==> config.mk <==
export PLATFORM = asap7
export DESIGN_NAME = muldiv_sched
export DESIGN_NICKNAME = d
export VERILOG_FILES = /design/src/rtl/muldiv_sched.sv
export SDC_FILE = /design/constraint.sdc
export NUM_CORES = 1
export LEC_CHECK = 0
export BUFFER_PORTS_ARGS = -buffer_cell BUFx2_ASAP7_75t_R
export CELL_PAD_IN_SITES_DETAIL_PLACEMENT = 1
export CELL_PAD_IN_SITES_GLOBAL_PLACEMENT = 1
export CORE_ASPECT_RATIO = 0.7
export CORE_MARGIN = 0.5
export CORE_UTILIZATION = 43
export CORNER = WC
export DETAILED_ROUTE_END_ITERATION = 10
export PLACE_DENSITY_LB_ADDON = 0.2
export SLEW_MARGIN = 20
export SYNTH_ARGS = -nofsm -noshare
export SYNTH_HDL_FRONTEND = slang
export SYNTH_SLANG_ARGS = --single-unit
==> constraint.sdc <==
# times in ps, capacitances in fF
create_clock -name clk -period 460 [get_ports clk]
set_input_delay 92 -clock clk [delete_from_list [all_inputs] [get_ports clk]]
set_output_delay 92 -clock clk [all_outputs]
set_load 1 [all_outputs]
==> src/rtl/muldiv_sched.sv <==
// Sequencer for the shared iterative MIPS multiply/divide unit: starts it, counts its latency, commits HI/LO.
// Latency: hilo_we pulses N edges after the accepting edge (N = MUL_CYCLES, DIV_CYCLES, or 1 on divide-by-zero).
// Backpressure: stall holds a HI/LO reader in ID, or a second mul/div in EX, while the unit is busy.
module muldiv_sched #(
    parameter int MUL_CYCLES = 4,
    parameter int DIV_CYCLES = 32,
    parameter int CNT_W      = 6
) (
    input  logic       clk,
    input  logic       rst_n,
    input  logic       start_EX,
    input  logic [1:0] op_EX,
    input  logic       divz_EX,
    input  logic       flush_EX,
    input  logic       mfhilo_ID,
    input  logic       abort,
    output logic       unit_start,
    output logic [1:0] unit_op,
    output logic       hilo_we,
    output logic       busy,
    output logic       stall
);

    typedef enum logic [1:0] {
        S_IDLE = 2'b00,
        S_RUN  = 2'b01,
        S_WB   = 2'b10
    } state_t;

    // Counter preload values: the counter runs down to zero, so it starts at cycles-1.
    localparam logic [CNT_W-1:0] MUL_LOAD = CNT_W'(MUL_CYCLES - 1);
    localparam logic [CNT_W-1:0] DIV_LOAD = CNT_W'(DIV_CYCLES - 1);
    localparam logic [CNT_W-1:0] CNT_ONE  = CNT_W'(1);

    state_t           state_q, state_d;
    logic [CNT_W-1:0] cnt_q, cnt_d;
    logic [1:0]       unit_op_q, unit_op_d;
    logic             unit_start_q, unit_start_d;
    logic             hilo_we_q, hilo_we_d;
    logic             accept;

    // A new op is taken only when idle and the EX instruction is not squashed.
    assign accept = (state_q == S_IDLE) && start_EX && !flush_EX;

    // State register and registered outputs; reset drops everything at once.
    always_ff @(posedge clk or negedge rst_n) begin
        if (!rst_n) begin
            state_q      <= S_IDLE;
            cnt_q        <= '0;
            unit_op_q    <= 2'b00;
            unit_start_q <= 1'b0;
            hilo_we_q    <= 1'b0;
        end else begin
            state_q      <= state_d;
            cnt_q        <= cnt_d;
            unit_op_q    <= unit_op_d;
            unit_start_q <= unit_start_d;
            hilo_we_q    <= hilo_we_d;
        end
    end

    // Next-state, counter and registered-output decode.
    always_comb begin
        state_d      = state_q;
        cnt_d        = cnt_q;
        unit_op_d    = unit_op_q;
        unit_start_d = 1'b0;
        hilo_we_d    = 1'b0;
        case (state_q)
            S_IDLE: begin
                if (accept) begin
                    state_d      = S_RUN;
                    unit_op_d    = op_EX;
                    unit_start_d = 1'b1;
                    // Divide by zero leaves HI/LO undefined, so skip straight to commit.
                    if (op_EX[1] && divz_EX) begin
                        cnt_d = '0;
                    end else if (op_EX[1]) begin
                        cnt_d = DIV_LOAD;
                    end else begin
                        cnt_d = MUL_LOAD;
                    end
                end
            end
            S_RUN: begin
                if (abort) begin
                    state_d = S_IDLE;
                    cnt_d   = '0;
                end else if (cnt_q == '0) begin
                    state_d   = S_WB;
                    hilo_we_d = 1'b1;
                end else begin
                    cnt_d = cnt_q - CNT_ONE;
                end
            end
            S_WB: begin
                state_d = S_IDLE;
            end
            default: begin
                state_d = S_IDLE;
                cnt_d   = '0;
            end
        endcase
    end

    // An abort arriving during the commit cycle must still suppress the write.
    assign hilo_we    = hilo_we_q && !abort;
    assign unit_start = unit_start_q;
    assign unit_op    = unit_op_q;
    assign busy       = (state_q != S_IDLE);
    assign stall      = busy && (mfhilo_ID || start_EX);

endmodule

==> key figures, run 1 <==
Cells and area
  – Most frequent cells in the layout: BUFx2, DFFASRHQNx1, TIEHIx1
  – Leading cell type in the layout, fill and taps excluded: BUFx2
  – Multi-input logic area: 4.45 µm²
  – Area overhead of the layout relative to synthesis: 23.7%
  – Ant. Diodes: 0
  – FF+latch area: 4.55 µm²
  – Fraction of final layout cells with drive strength greater than 1: 34.8%
  – Final #Nets: 102
  – Layout filler cell count: 158
  – Fin util: 57.1%
  – Non-filler instance count after layout: 120
  – Final Cell Area: 12.2 µm²

Floorplan
  – Die height: 5.01 µm
  – Top-level port count: 15
  – Effective utilization at floorplan: 46.2%
  – Die Footprint: 33.8 µm²
  – Number of standard-cell rows in the floorplan: 14
  – Chip Width: 6.73 µm
  – Placeable core region: 21.4 µm²

Power
  – Static leakage power: 106 nW
  – Power density over the cells: 7500 nW/µm²
  – Peak ir drop on the vdd network: 3.64 mV

STA
  – Final worst-path cycle share: 89.6%
  – Setup TNS: 0 ps
  – Endpoints failing hold: 0
  – Final count of pins violating max slew: 0
  – Setup Viol. Count Final: 0
  – Setup repair after global routing missed its margin: false
  – Slew at the pin with the worst max-slew slack: 127 ps
  – Worst hold margin: 27.3 ps
  – Tightest slew margin relative to the limit: 60.3%
  – Final period demand of the worst path: 412 ps
  – Highest clock rate: 2430 MHz
  – Clk_skew: 5.44 ps

Setup path
  – CP endpoint kind: output pin
  – Kind of launch point of the worst setup path: flip-flop
  – Worst setup path category: reg2out
  – Crit path arrival time: 320 ps
  – Setup slack of the worst register-to-register path: 81 ps
  – Worst path required time: 368 ps
  – Largest fanout on the critical path: 6

Detailed routing
  – Avg Vias per Cell: 6.02
  – Routed length per placed instance: 1.55 µm
  – Iteration-0 DRC count of the detailed router: 16
  – Detailed-route DRC error count: 0
  – Post-Route WL: 186 µm
  – Vias after detailed routing: 722
  – Number of antenna-violating nets in the routed design: 0
  – Number of search-and-repair iterations in the first detailed-routing pass: 3

Yosys
  – Number of warnings issued by yosys: 1
  – Proportion of synthesized chip area in sequential cells: 45.9%
  – Syn_area_per_cell: 0.150 µm²
  – Cell area after technology mapping: 9.90 µm²
  – Count of mapped cells out of synthesis: 66
  – Top_reg_cell synth: DFFASRHQNx1
  – Post-synthesis async set-or-reset flop share: 100%
  – Count of cell types in the netlist: 28
  – Number of synthesized register bits: 12

Clocking
  – Num CTS Buffers: 3
  – Clock input transition at the sequential cells of the worst setup and hold paths: 37 ps
  – Insertion delay of the later-clocked pin in the worst-skew pair: 62 ps
  – Hold Buf Count CTS: 0
  – TritonCTS clock tree: done
  – Number of levels in the clock H-tree: 1
  – Maximum buffer depth of the clock tree: 2
  – Buffer type at the clock tree root: BUFx2
  – Number of buffers added for setup after CTS: 0
  – Number of clock sinks: 12
  – Post-cts resize count: 0

Place
  – Placement Cell Area: 11.9 µm²
  – Final Wtd Congestion: 0.484
  – Port Buffer Count: 14
  – HPWL after detailed placement: 154 µm
  – Post-placement cell count: 116

Global routing
  – Largest net degree at the start of global routing: 13
  – Global-route wire length before repair: 315 µm
  – Total global routing overflow: 0
  – Total routing usage reported by global routing: 8.28%
  – Vias in the first global route: 734

Flow run
  – Count of maximum capacitance violations: 0

Min path
  – HP Class: in2async

Outcome
  – Status: finished, final reports clean
==> report_power, final <==
group	leakage [nW]	switching [mW]	internal (mW)	total, mW
clock network	6.13	0.00816	0.0109	0.0191
logic	73.5	0.0173	0.0168	0.0342
registers	26.0	0.00990	0.0287	0.0386
==> critical path, stage by stage (launching register included) <==
cell	delay [ps]
DFFASRHQNx1	143
NAND2x2	50
OA21x2	40
BUFx2	27
==> per-layer routing <==
layer	global-route usage [%]	up-vias	wire length (µm)	part of all wire, %
M1	-	264	-	-
M2	16.0	401	60	32
M3	17.6	44	99	53
M4	3.54	13	20	11
M5	3.14	0	6	3.2
M6	0	0	0	0
M7	0	-	0	0
==> per-stage QoR <==
step	total power, mW	setup WS [ps]
floorplan	0.0674	109
global placement	0.0720	93.3
detailed placement	0.0732	79.8
CTS	0.0923	44.3
global route	0.0957	32.4
finish	0.0919	48.0
==> cells in the mapped netlist, drive strengths merged, types with 2 or more instances <==
| cell type | n | area, µm² |
|---|---|---|
| DFFASRHQN | 12 | 4.55 |
| INV | 11 | 0.496 |
| AO21 | 5 | 0.452 |
| OAI21 | 4 | 0.467 |
| AND2 | 3 | 0.321 |
| AO22 | 3 | 0.394 |
| AOI21 | 3 | 0.350 |
| AOI22 | 3 | 0.437 |
| BUF | 3 | 0.365 |
| NAND2 | 3 | 0.321 |
| OR3 | 3 | 0.277 |
| AND3 | 2 | 0.190 |
| AND4 | 2 | 0.219 |
| NOR2 | 2 | 0.175 |
| OA21 | 2 | 0.204 |
==> final timing paths <==
path | endpoint | cells after the start | startpoint
min in group clk | unit_op[1] | 2 | op_EX[1]
worst max-delay path | stall | 3 | state_q[0]
worst min-delay path | unit_start | 1 | rst_n
worst min register to register | cnt_q[5] | 1 | cnt_q[5]
worst max register to register | cnt_q[4] | 5 | state_q[0]
max in group asynchronous | cnt_q[2] | 1 | rst_n
==> flip-flops by register name, indices dropped and copies added (netlist names) <==
signal      count
unit_op         2
hilo_we_q       1
unit_start      1
cnt_q           6
state_q         2
==> cells by family after synthesis <==
group | synth area share, %
and+or+nand+nor | 19.3
buffers and inverters | 8.69
other | 0.442
AOI/OAI and AO/OA | 25.6
DFF | 45.9
==> cell type report <==
type / count / area share (%)
inverters: 11 / 4.05
repair buffers: 14 / 8.33
clock buffers: 4 / 3.21
multi-input cells: 39 / 36.3
tie cells: 12 / 4.29
flip-flops and latches: 12 / 37.1
well taps: 28 / 6.67
Note: power is estimated with default switching activity, not from simulation.
==> run 2, diff against run 1 <==
- CORE_ASPECT_RATIO: 0.7 -> default
- CORE_UTILIZATION: 43 -> 45
- CTS_BUF_LIST: default -> BUFx4_ASAP7_75t_R BUFx8_ASAP7_75t_R
==> run 2 against run 1 <==
Sequential cell count unchanged. Sequential power about the same. Largest cell class unchanged. Hold slack worse by 1.4 ps. Critical path depth did not move.
==> key figures, run 2 (synthesis gave the netlist of run 1 again) <==
Outcome
  – Status: finished, final reports clean (unchanged)

Cells and area
  – Leading cell type in the layout, fill and taps excluded: BUFx2 (unchanged)
  – Most frequent cells in the layout: BUFx2, DFFASRHQNx1, TIEHIx1 (unchanged)
  – Area overhead of the layout relative to synthesis: 24.6% (was 23.7%)
  – Final Cell Area: 12.3 µm² (was 12.2 µm²)
  – Flip-flop count of the largest register after layout: 6 (unchanged)
  – Final #Nets: 102 (unchanged)
  – Register ranked first by flip-flop count: cnt_q (unchanged)
  – Ant. Diodes: 0 (unchanged)
  – Fraction of final layout cells with drive strength greater than 1: 34.1% (was 34.8%)

Floorplan
  – Top-level port count: 15 (unchanged)
  – Die Footprint: 32.4 µm² (was 33.8 µm²)
  – Die height: 5.69 µm (was 5.01 µm)
  – Placeable core region: 21.3 µm² (was 21.4 µm²)
  – Effective utilization at floorplan: 46.4% (was 46.2%)
  – Chip Width: 5.69 µm (was 6.73 µm)
  – Number of standard-cell rows in the floorplan: 17 (was 14)

STA
  – Setup Viol. Count Final: 0 (unchanged)
  – Slew at the pin with the worst max-slew slack: 124 ps (was 127 ps)
  – Final worst-path cycle share: 90.1% (was 89.6%)
  – Final period demand of the worst path: 415 ps (was 412 ps)
  – Clk_skew: 2.45 ps (was 5.44 ps)
  – Least setup slack across all paths after layout: 45.4 ps (was 48.0 ps)
  – Final count of pins violating max slew: 0 (unchanged)
  – Tightest slew margin relative to the limit: 61.3% (was 60.3%)
  – Endpoints failing hold: 0 (unchanged)
  – Setup TNS: 0 ps (unchanged)
  – Highest clock rate: 2410 MHz (was 2430 MHz)
  – Setup repair after global routing missed its margin: false (unchanged)

Detailed routing
  – Vias after detailed routing: 688 (was 722)
  – Post-Route WL: 189 µm (was 186 µm)
  – Number of antenna-violating nets in the routed design: 0 (unchanged)
  – Number of search-and-repair iterations in the first detailed-routing pass: 2 (was 3)
  – Detailed-route DRC error count: 0 (unchanged)
  – Routed length per placed instance: 1.51 µm (was 1.55 µm)
  – Iteration-0 DRC count of the detailed router: 1 (was 16)
  – Avg Vias per Cell: 5.50 (was 6.02)

Clocking
  – Clock input transition at the sequential cells of the worst setup and hold paths: 24 ps (was 37 ps)
  – Maximum buffer depth of the clock tree: 2 (unchanged)
  – Buffer type at the clock tree root: BUFx4 (was BUFx2)
  – Hold Buf Count CTS: 0 (unchanged)
  – Number of clock sinks: 12 (unchanged)
  – TritonCTS clock tree: done (unchanged)
  – Post-cts resize count: 0 (unchanged)
  – Num CTS Buffers: 3 (unchanged)
  – Number of levels in the clock H-tree: 1 (unchanged)
  – Insertion delay of the later-clocked pin in the worst-skew pair: 68 ps (was 62 ps)
  – Number of buffers added for setup after CTS: 0 (unchanged)

Setup path
  – Worst setup path category: reg2out (unchanged)
  – Largest fanout on the critical path: 6 (unchanged)
  – Crit path arrival time: 323 ps (was 320 ps)
  – Worst R2R End: cnt_q[4] (unchanged)
  – Startpoint of the most critical register-to-register path: state_q[0] (unchanged)
  – Count of cells along the worst register-to-register path: 5 (unchanged)
  – Worst path required time: 368 ps (about the same)
  – Setup slack of the worst register-to-register path: 88 ps (was 81 ps)
  – CP endpoint kind: output pin (unchanged)
  – Kind of launch point of the worst setup path: flip-flop (unchanged)

Place
  – Port Buffer Count: 14 (unchanged)
  – Placement Cell Area: 12.0 µm² (was 11.9 µm²)
  – Final Wtd Congestion: 0.499 (was 0.484)
  – Worst setup timing slack at the placement stage: 87.9 ps (was 79.8 ps)
  – HPWL after detailed placement: 146 µm (was 154 µm)

Global routing
  – Total global routing overflow: 0 (unchanged)
  – Global-route wire length before repair: 298 µm (was 315 µm)
  – Total routing usage reported by global routing: 8.35% (was 8.28%)
  – Vias in the first global route: 692 (was 734)
  – Largest net degree at the start of global routing: 13 (unchanged)

Min path
  – HP Class: in2async (unchanged)

Power
  – Power density over the cells: 7240 nW/µm² (was 7500 nW/µm²)
  – Power Total: 0.0893 mW (was 0.0919 mW)
  – Static leakage power: 104 nW (was 106 nW)
  – Peak ir drop on the vdd network: 3.07 mV (was 3.64 mV)

Flow run
  – Count of maximum capacitance violations: 0 (unchanged)
[run 2: cell count changes in the layout (fill, tap and decap cells not counted), sizes merged]
cell | previous run | this run
BUF | 18 | 17
[run 2: through the flow]
step                util, %  cells  hold WS [ps]
global placement       56.4    122          78.8
floorplan                 -     77          63.8
global route           57.9    125          27.6
detailed placement     56.4    122          83.2
finish                 57.9    125          25.9
CTS                    57.9    125          26.1
[run 2: final cells by class]
cell class / instances / area, µm²
Multi-Input combinational cell: 39 / 4.45
Fill cell: 156 / 8.98
Tie cell: 12 / 0.525
Inverter: 11 / 0.496
Tap cell: 34 / 0.991
Timing Repair Buffer: 14 / 1.02
Sequential cell: 12 / 4.55
Clock buffer: 3 / 0.306
[run 2: worst max path at each step]
stage | start | to
after floorplan | state_q[1] | cnt_q[1]
after global placement | state_q[0] | cnt_q[4]
after detailed placement | state_q[0] | cnt_q[4]
after CTS | state_q[0] | stall
after global routing | state_q[0] | stall
final | state_q[0] | stall
[run 2: layer usage]
layer	share of wire (%)	GRT usage [%]	routed length, µm	vias up
M3	51	16.4	97	32
M1	-	-	-	263
M6	0	0	0	0
M5	4.2	3.23	8	0
M4	5.8	3.42	11	13
M2	38	18.2	71	380
M7	0	0	0	-
[run 2: critical path: stages (launching register included)]
cell         delay [ps]
DFFASRHQNx1         139
NAND2x2              49
OA21x2               40
BUFx2                27
[run 2: power by group]
group	leakage, nW	switching (mW)	total (mW)	internal, mW
Sequential	26.0	0.00978	0.0386	0.0288
Combinational	73.5	0.0173	0.0342	0.0168
Clock	4.95	0.00736	0.0165	0.00916
==> run 3, diff against run 2 <==
- CTS_BUF_LIST: BUFx4_ASAP7_75t_R BUFx8_ASAP7_75t_R -> BUFx8_ASAP7_75t_R
==> run 3 against run 2 <==
Wire length rose by 1.1%. Die area is the same. Cell count stayed put. Combinational power is essentially flat. Critical path type unchanged. Largest cell class unchanged. Highest routed layer unchanged.
==> key figures, run 3 (synthesis gave the netlist of run 1 again) <==
Outcome
  – Status: finished, final reports clean (unchanged)

Floorplan
  – Die Footprint: 32.4 µm² (unchanged)
  – Placeable core region: 21.3 µm² (unchanged)
  – Die height: 5.69 µm (unchanged)
  – Top-level port count: 15 (unchanged)
  – Chip Width: 5.69 µm (unchanged)
  – Number of standard-cell rows in the floorplan: 17 (unchanged)
  – Effective utilization at floorplan: 46.4% (unchanged)

Detailed routing
  – Iteration-0 DRC count of the detailed router: 2 (was 1)
  – Routed length per placed instance: 1.53 µm (was 1.51 µm)
  – Post-Route WL: 191 µm (was 189 µm)
  – Number of search-and-repair iterations in the first detailed-routing pass: 3 (was 2)
  – Detailed-route DRC error count: 0 (unchanged)
  – Vias after detailed routing: 697 (was 688)
  – Avg Vias per Cell: 5.58 (was 5.50)
  – Number of antenna-violating nets in the routed design: 0 (unchanged)

Global routing
  – Largest net degree at the start of global routing: 13 (unchanged)
  – Total routing usage reported by global routing: 8.70% (was 8.35%)
  – Vias in the first global route: 702 (was 692)
  – Total global routing overflow: 0 (unchanged)
  – Global-route wire length before repair: 312 µm (was 298 µm)

Clocking
  – Maximum buffer depth of the clock tree: 2 (unchanged)
  – Number of clock sinks: 12 (unchanged)
  – Clock input transition at the sequential cells of the worst setup and hold paths: 17 ps (was 24 ps)
  – Hold Buf Count CTS: 0 (unchanged)
  – TritonCTS clock tree: done (unchanged)
  – Num CTS Buffers: 3 (unchanged)
  – Buffer type at the clock tree root: BUFx8 (was BUFx4)
  – Number of buffers added for setup after CTS: 0 (unchanged)
  – Number of levels in the clock H-tree: 1 (unchanged)
  – Post-cts resize count: 0 (unchanged)
  – Insertion delay of the later-clocked pin in the worst-skew pair: 60 ps (was 68 ps)

STA
  – Final count of pins violating max slew: 0 (unchanged)
  – Setup TNS: 0 ps (unchanged)
  – Tightest slew margin relative to the limit: 61.1% (was 61.3%)
  – Worst hold margin: 37.1 ps (was 25.9 ps)
  – Slew at the pin with the worst max-slew slack: 124 ps (about the same)
  – Endpoints failing hold: 0 (unchanged)
  – Final worst-path cycle share: 88.6% (was 90.1%)
  – Setup Viol. Count Final: 0 (unchanged)
  – Clk_skew: 1.76 ps (was 2.45 ps)
  – Setup repair after global routing missed its margin: false (unchanged)
  – Final period demand of the worst path: 407 ps (was 415 ps)
  – Highest clock rate: 2450 MHz (was 2410 MHz)

Place
  – Port Buffer Count: 14 (unchanged)
  – HPWL after detailed placement: 146 µm (unchanged)
  – Post-placement cell count: 122 (unchanged)
  – Final Wtd Congestion: 0.499 (unchanged)

Setup path
  – Startpoint of the most critical register-to-register path: state_q[0] (unchanged)
  – Count of cells along the worst register-to-register path: 5 (unchanged)
  – Worst path required time: 368 ps (about the same)
  – Setup slack of the worst register-to-register path: 83 ps (was 88 ps)
  – Worst setup path category: reg2out (unchanged)
  – Largest fanout on the critical path: 6 (unchanged)
  – Source of the critical timing path: state_q[0] (unchanged)
  – Kind of launch point of the worst setup path: flip-flop (unchanged)
  – Endpoint of the most critical setup path: stall (unchanged)
  – Crit path arrival time: 315 ps (was 323 ps)
  – CP endpoint kind: output pin (unchanged)
  – Worst R2R End: cnt_q[4] (unchanged)

Cells and area
  – Fin util: 58.9% (was 57.9%)
  – Layout filler cell count: 152 (was 156)
  – Final #Nets: 102 (unchanged)
  – Leading cell type in the layout, fill and taps excluded: BUFx2 (unchanged)
  – Ant. Diodes: 0 (unchanged)
  – FF+latch area: 4.55 µm² (unchanged)
  – Non-filler instance count after layout: 125 (unchanged)
  – Flip-flop count of the largest register after layout: 6 (unchanged)
  – Fraction of final layout cells with drive strength greater than 1: 34.1% (unchanged)
  – Area overhead of the layout relative to synthesis: 26.8% (was 24.6%)
  – Most frequent cells in the layout: BUFx2, DFFASRHQNx1, TIEHIx1 (unchanged)
  – Register ranked first by flip-flop count: cnt_q (unchanged)
  – Multi-input logic area: 4.45 µm² (unchanged)

Flow run
  – Count of maximum capacitance violations: 0 (unchanged)

Power
  – Power density over the cells: 7800 nW/µm² (was 7240 nW/µm²)
  – Peak ir drop on the vdd network: 2.99 mV (was 3.07 mV)
  – Power Total: 0.0979 mW (was 0.0893 mW)
  – Static leakage power: 109 nW (was 104 nW)

Min path
  – HP Class: in2async (unchanged)
==> run 3: how the worst min path moves through the flow <==
stage / start / end
final: rst_n / unit_op[0]
after CTS: rst_n / unit_op[1]
after detailed placement: cnt_q[5] / cnt_q[5]
after global placement: cnt_q[5] / cnt_q[5]
after floorplan: rst_n / cnt_q[0]
after global routing: rst_n / unit_op[1]
==> run 3: final cells by class <==
type | instances | area share, %
clock buffers | 3 | 4.18
inverters | 11 | 3.95
multi-input cells | 39 | 35.4
flip-flops and latches | 12 | 36.2
well taps | 34 | 7.90
tie cells | 12 | 4.18
repair buffers | 14 | 8.13
==> run 3: report_power, final <==
part | internal [mW] | switching (mW) | total (mW)
Combinational | 0.0168 | 0.0173 | 0.0342
Sequential | 0.0289 | 0.00986 | 0.0388
Clock | 0.0173 | 0.00766 | 0.0249
==> run 3: layer usage <==
metal	global-route usage [%]	routed length, µm	vias up
M1	-	-	263
M2	19.8	74	381
M3	16.3	93	37
M4	2.99	12	16
M5	4.11	10	0
M6	0	0	0
M7	0	0	-
==> run 3: critical path, stage by stage, from the launching register on <==
cell	delay, ps
DFFASRHQNx1	137
NAND2x2	51
OA21x2	40
BUFx2	27
==> run 3: metrics by stage <==
step                      setup slack, ps  cell area, µm²
final                                52.5            12.6
after global routing                 44.7            12.6
after floorplan                       109            10.4
after detailed placement             87.9            12.0
after global placement               94.2            12.0
after CTS                            52.2            12.6
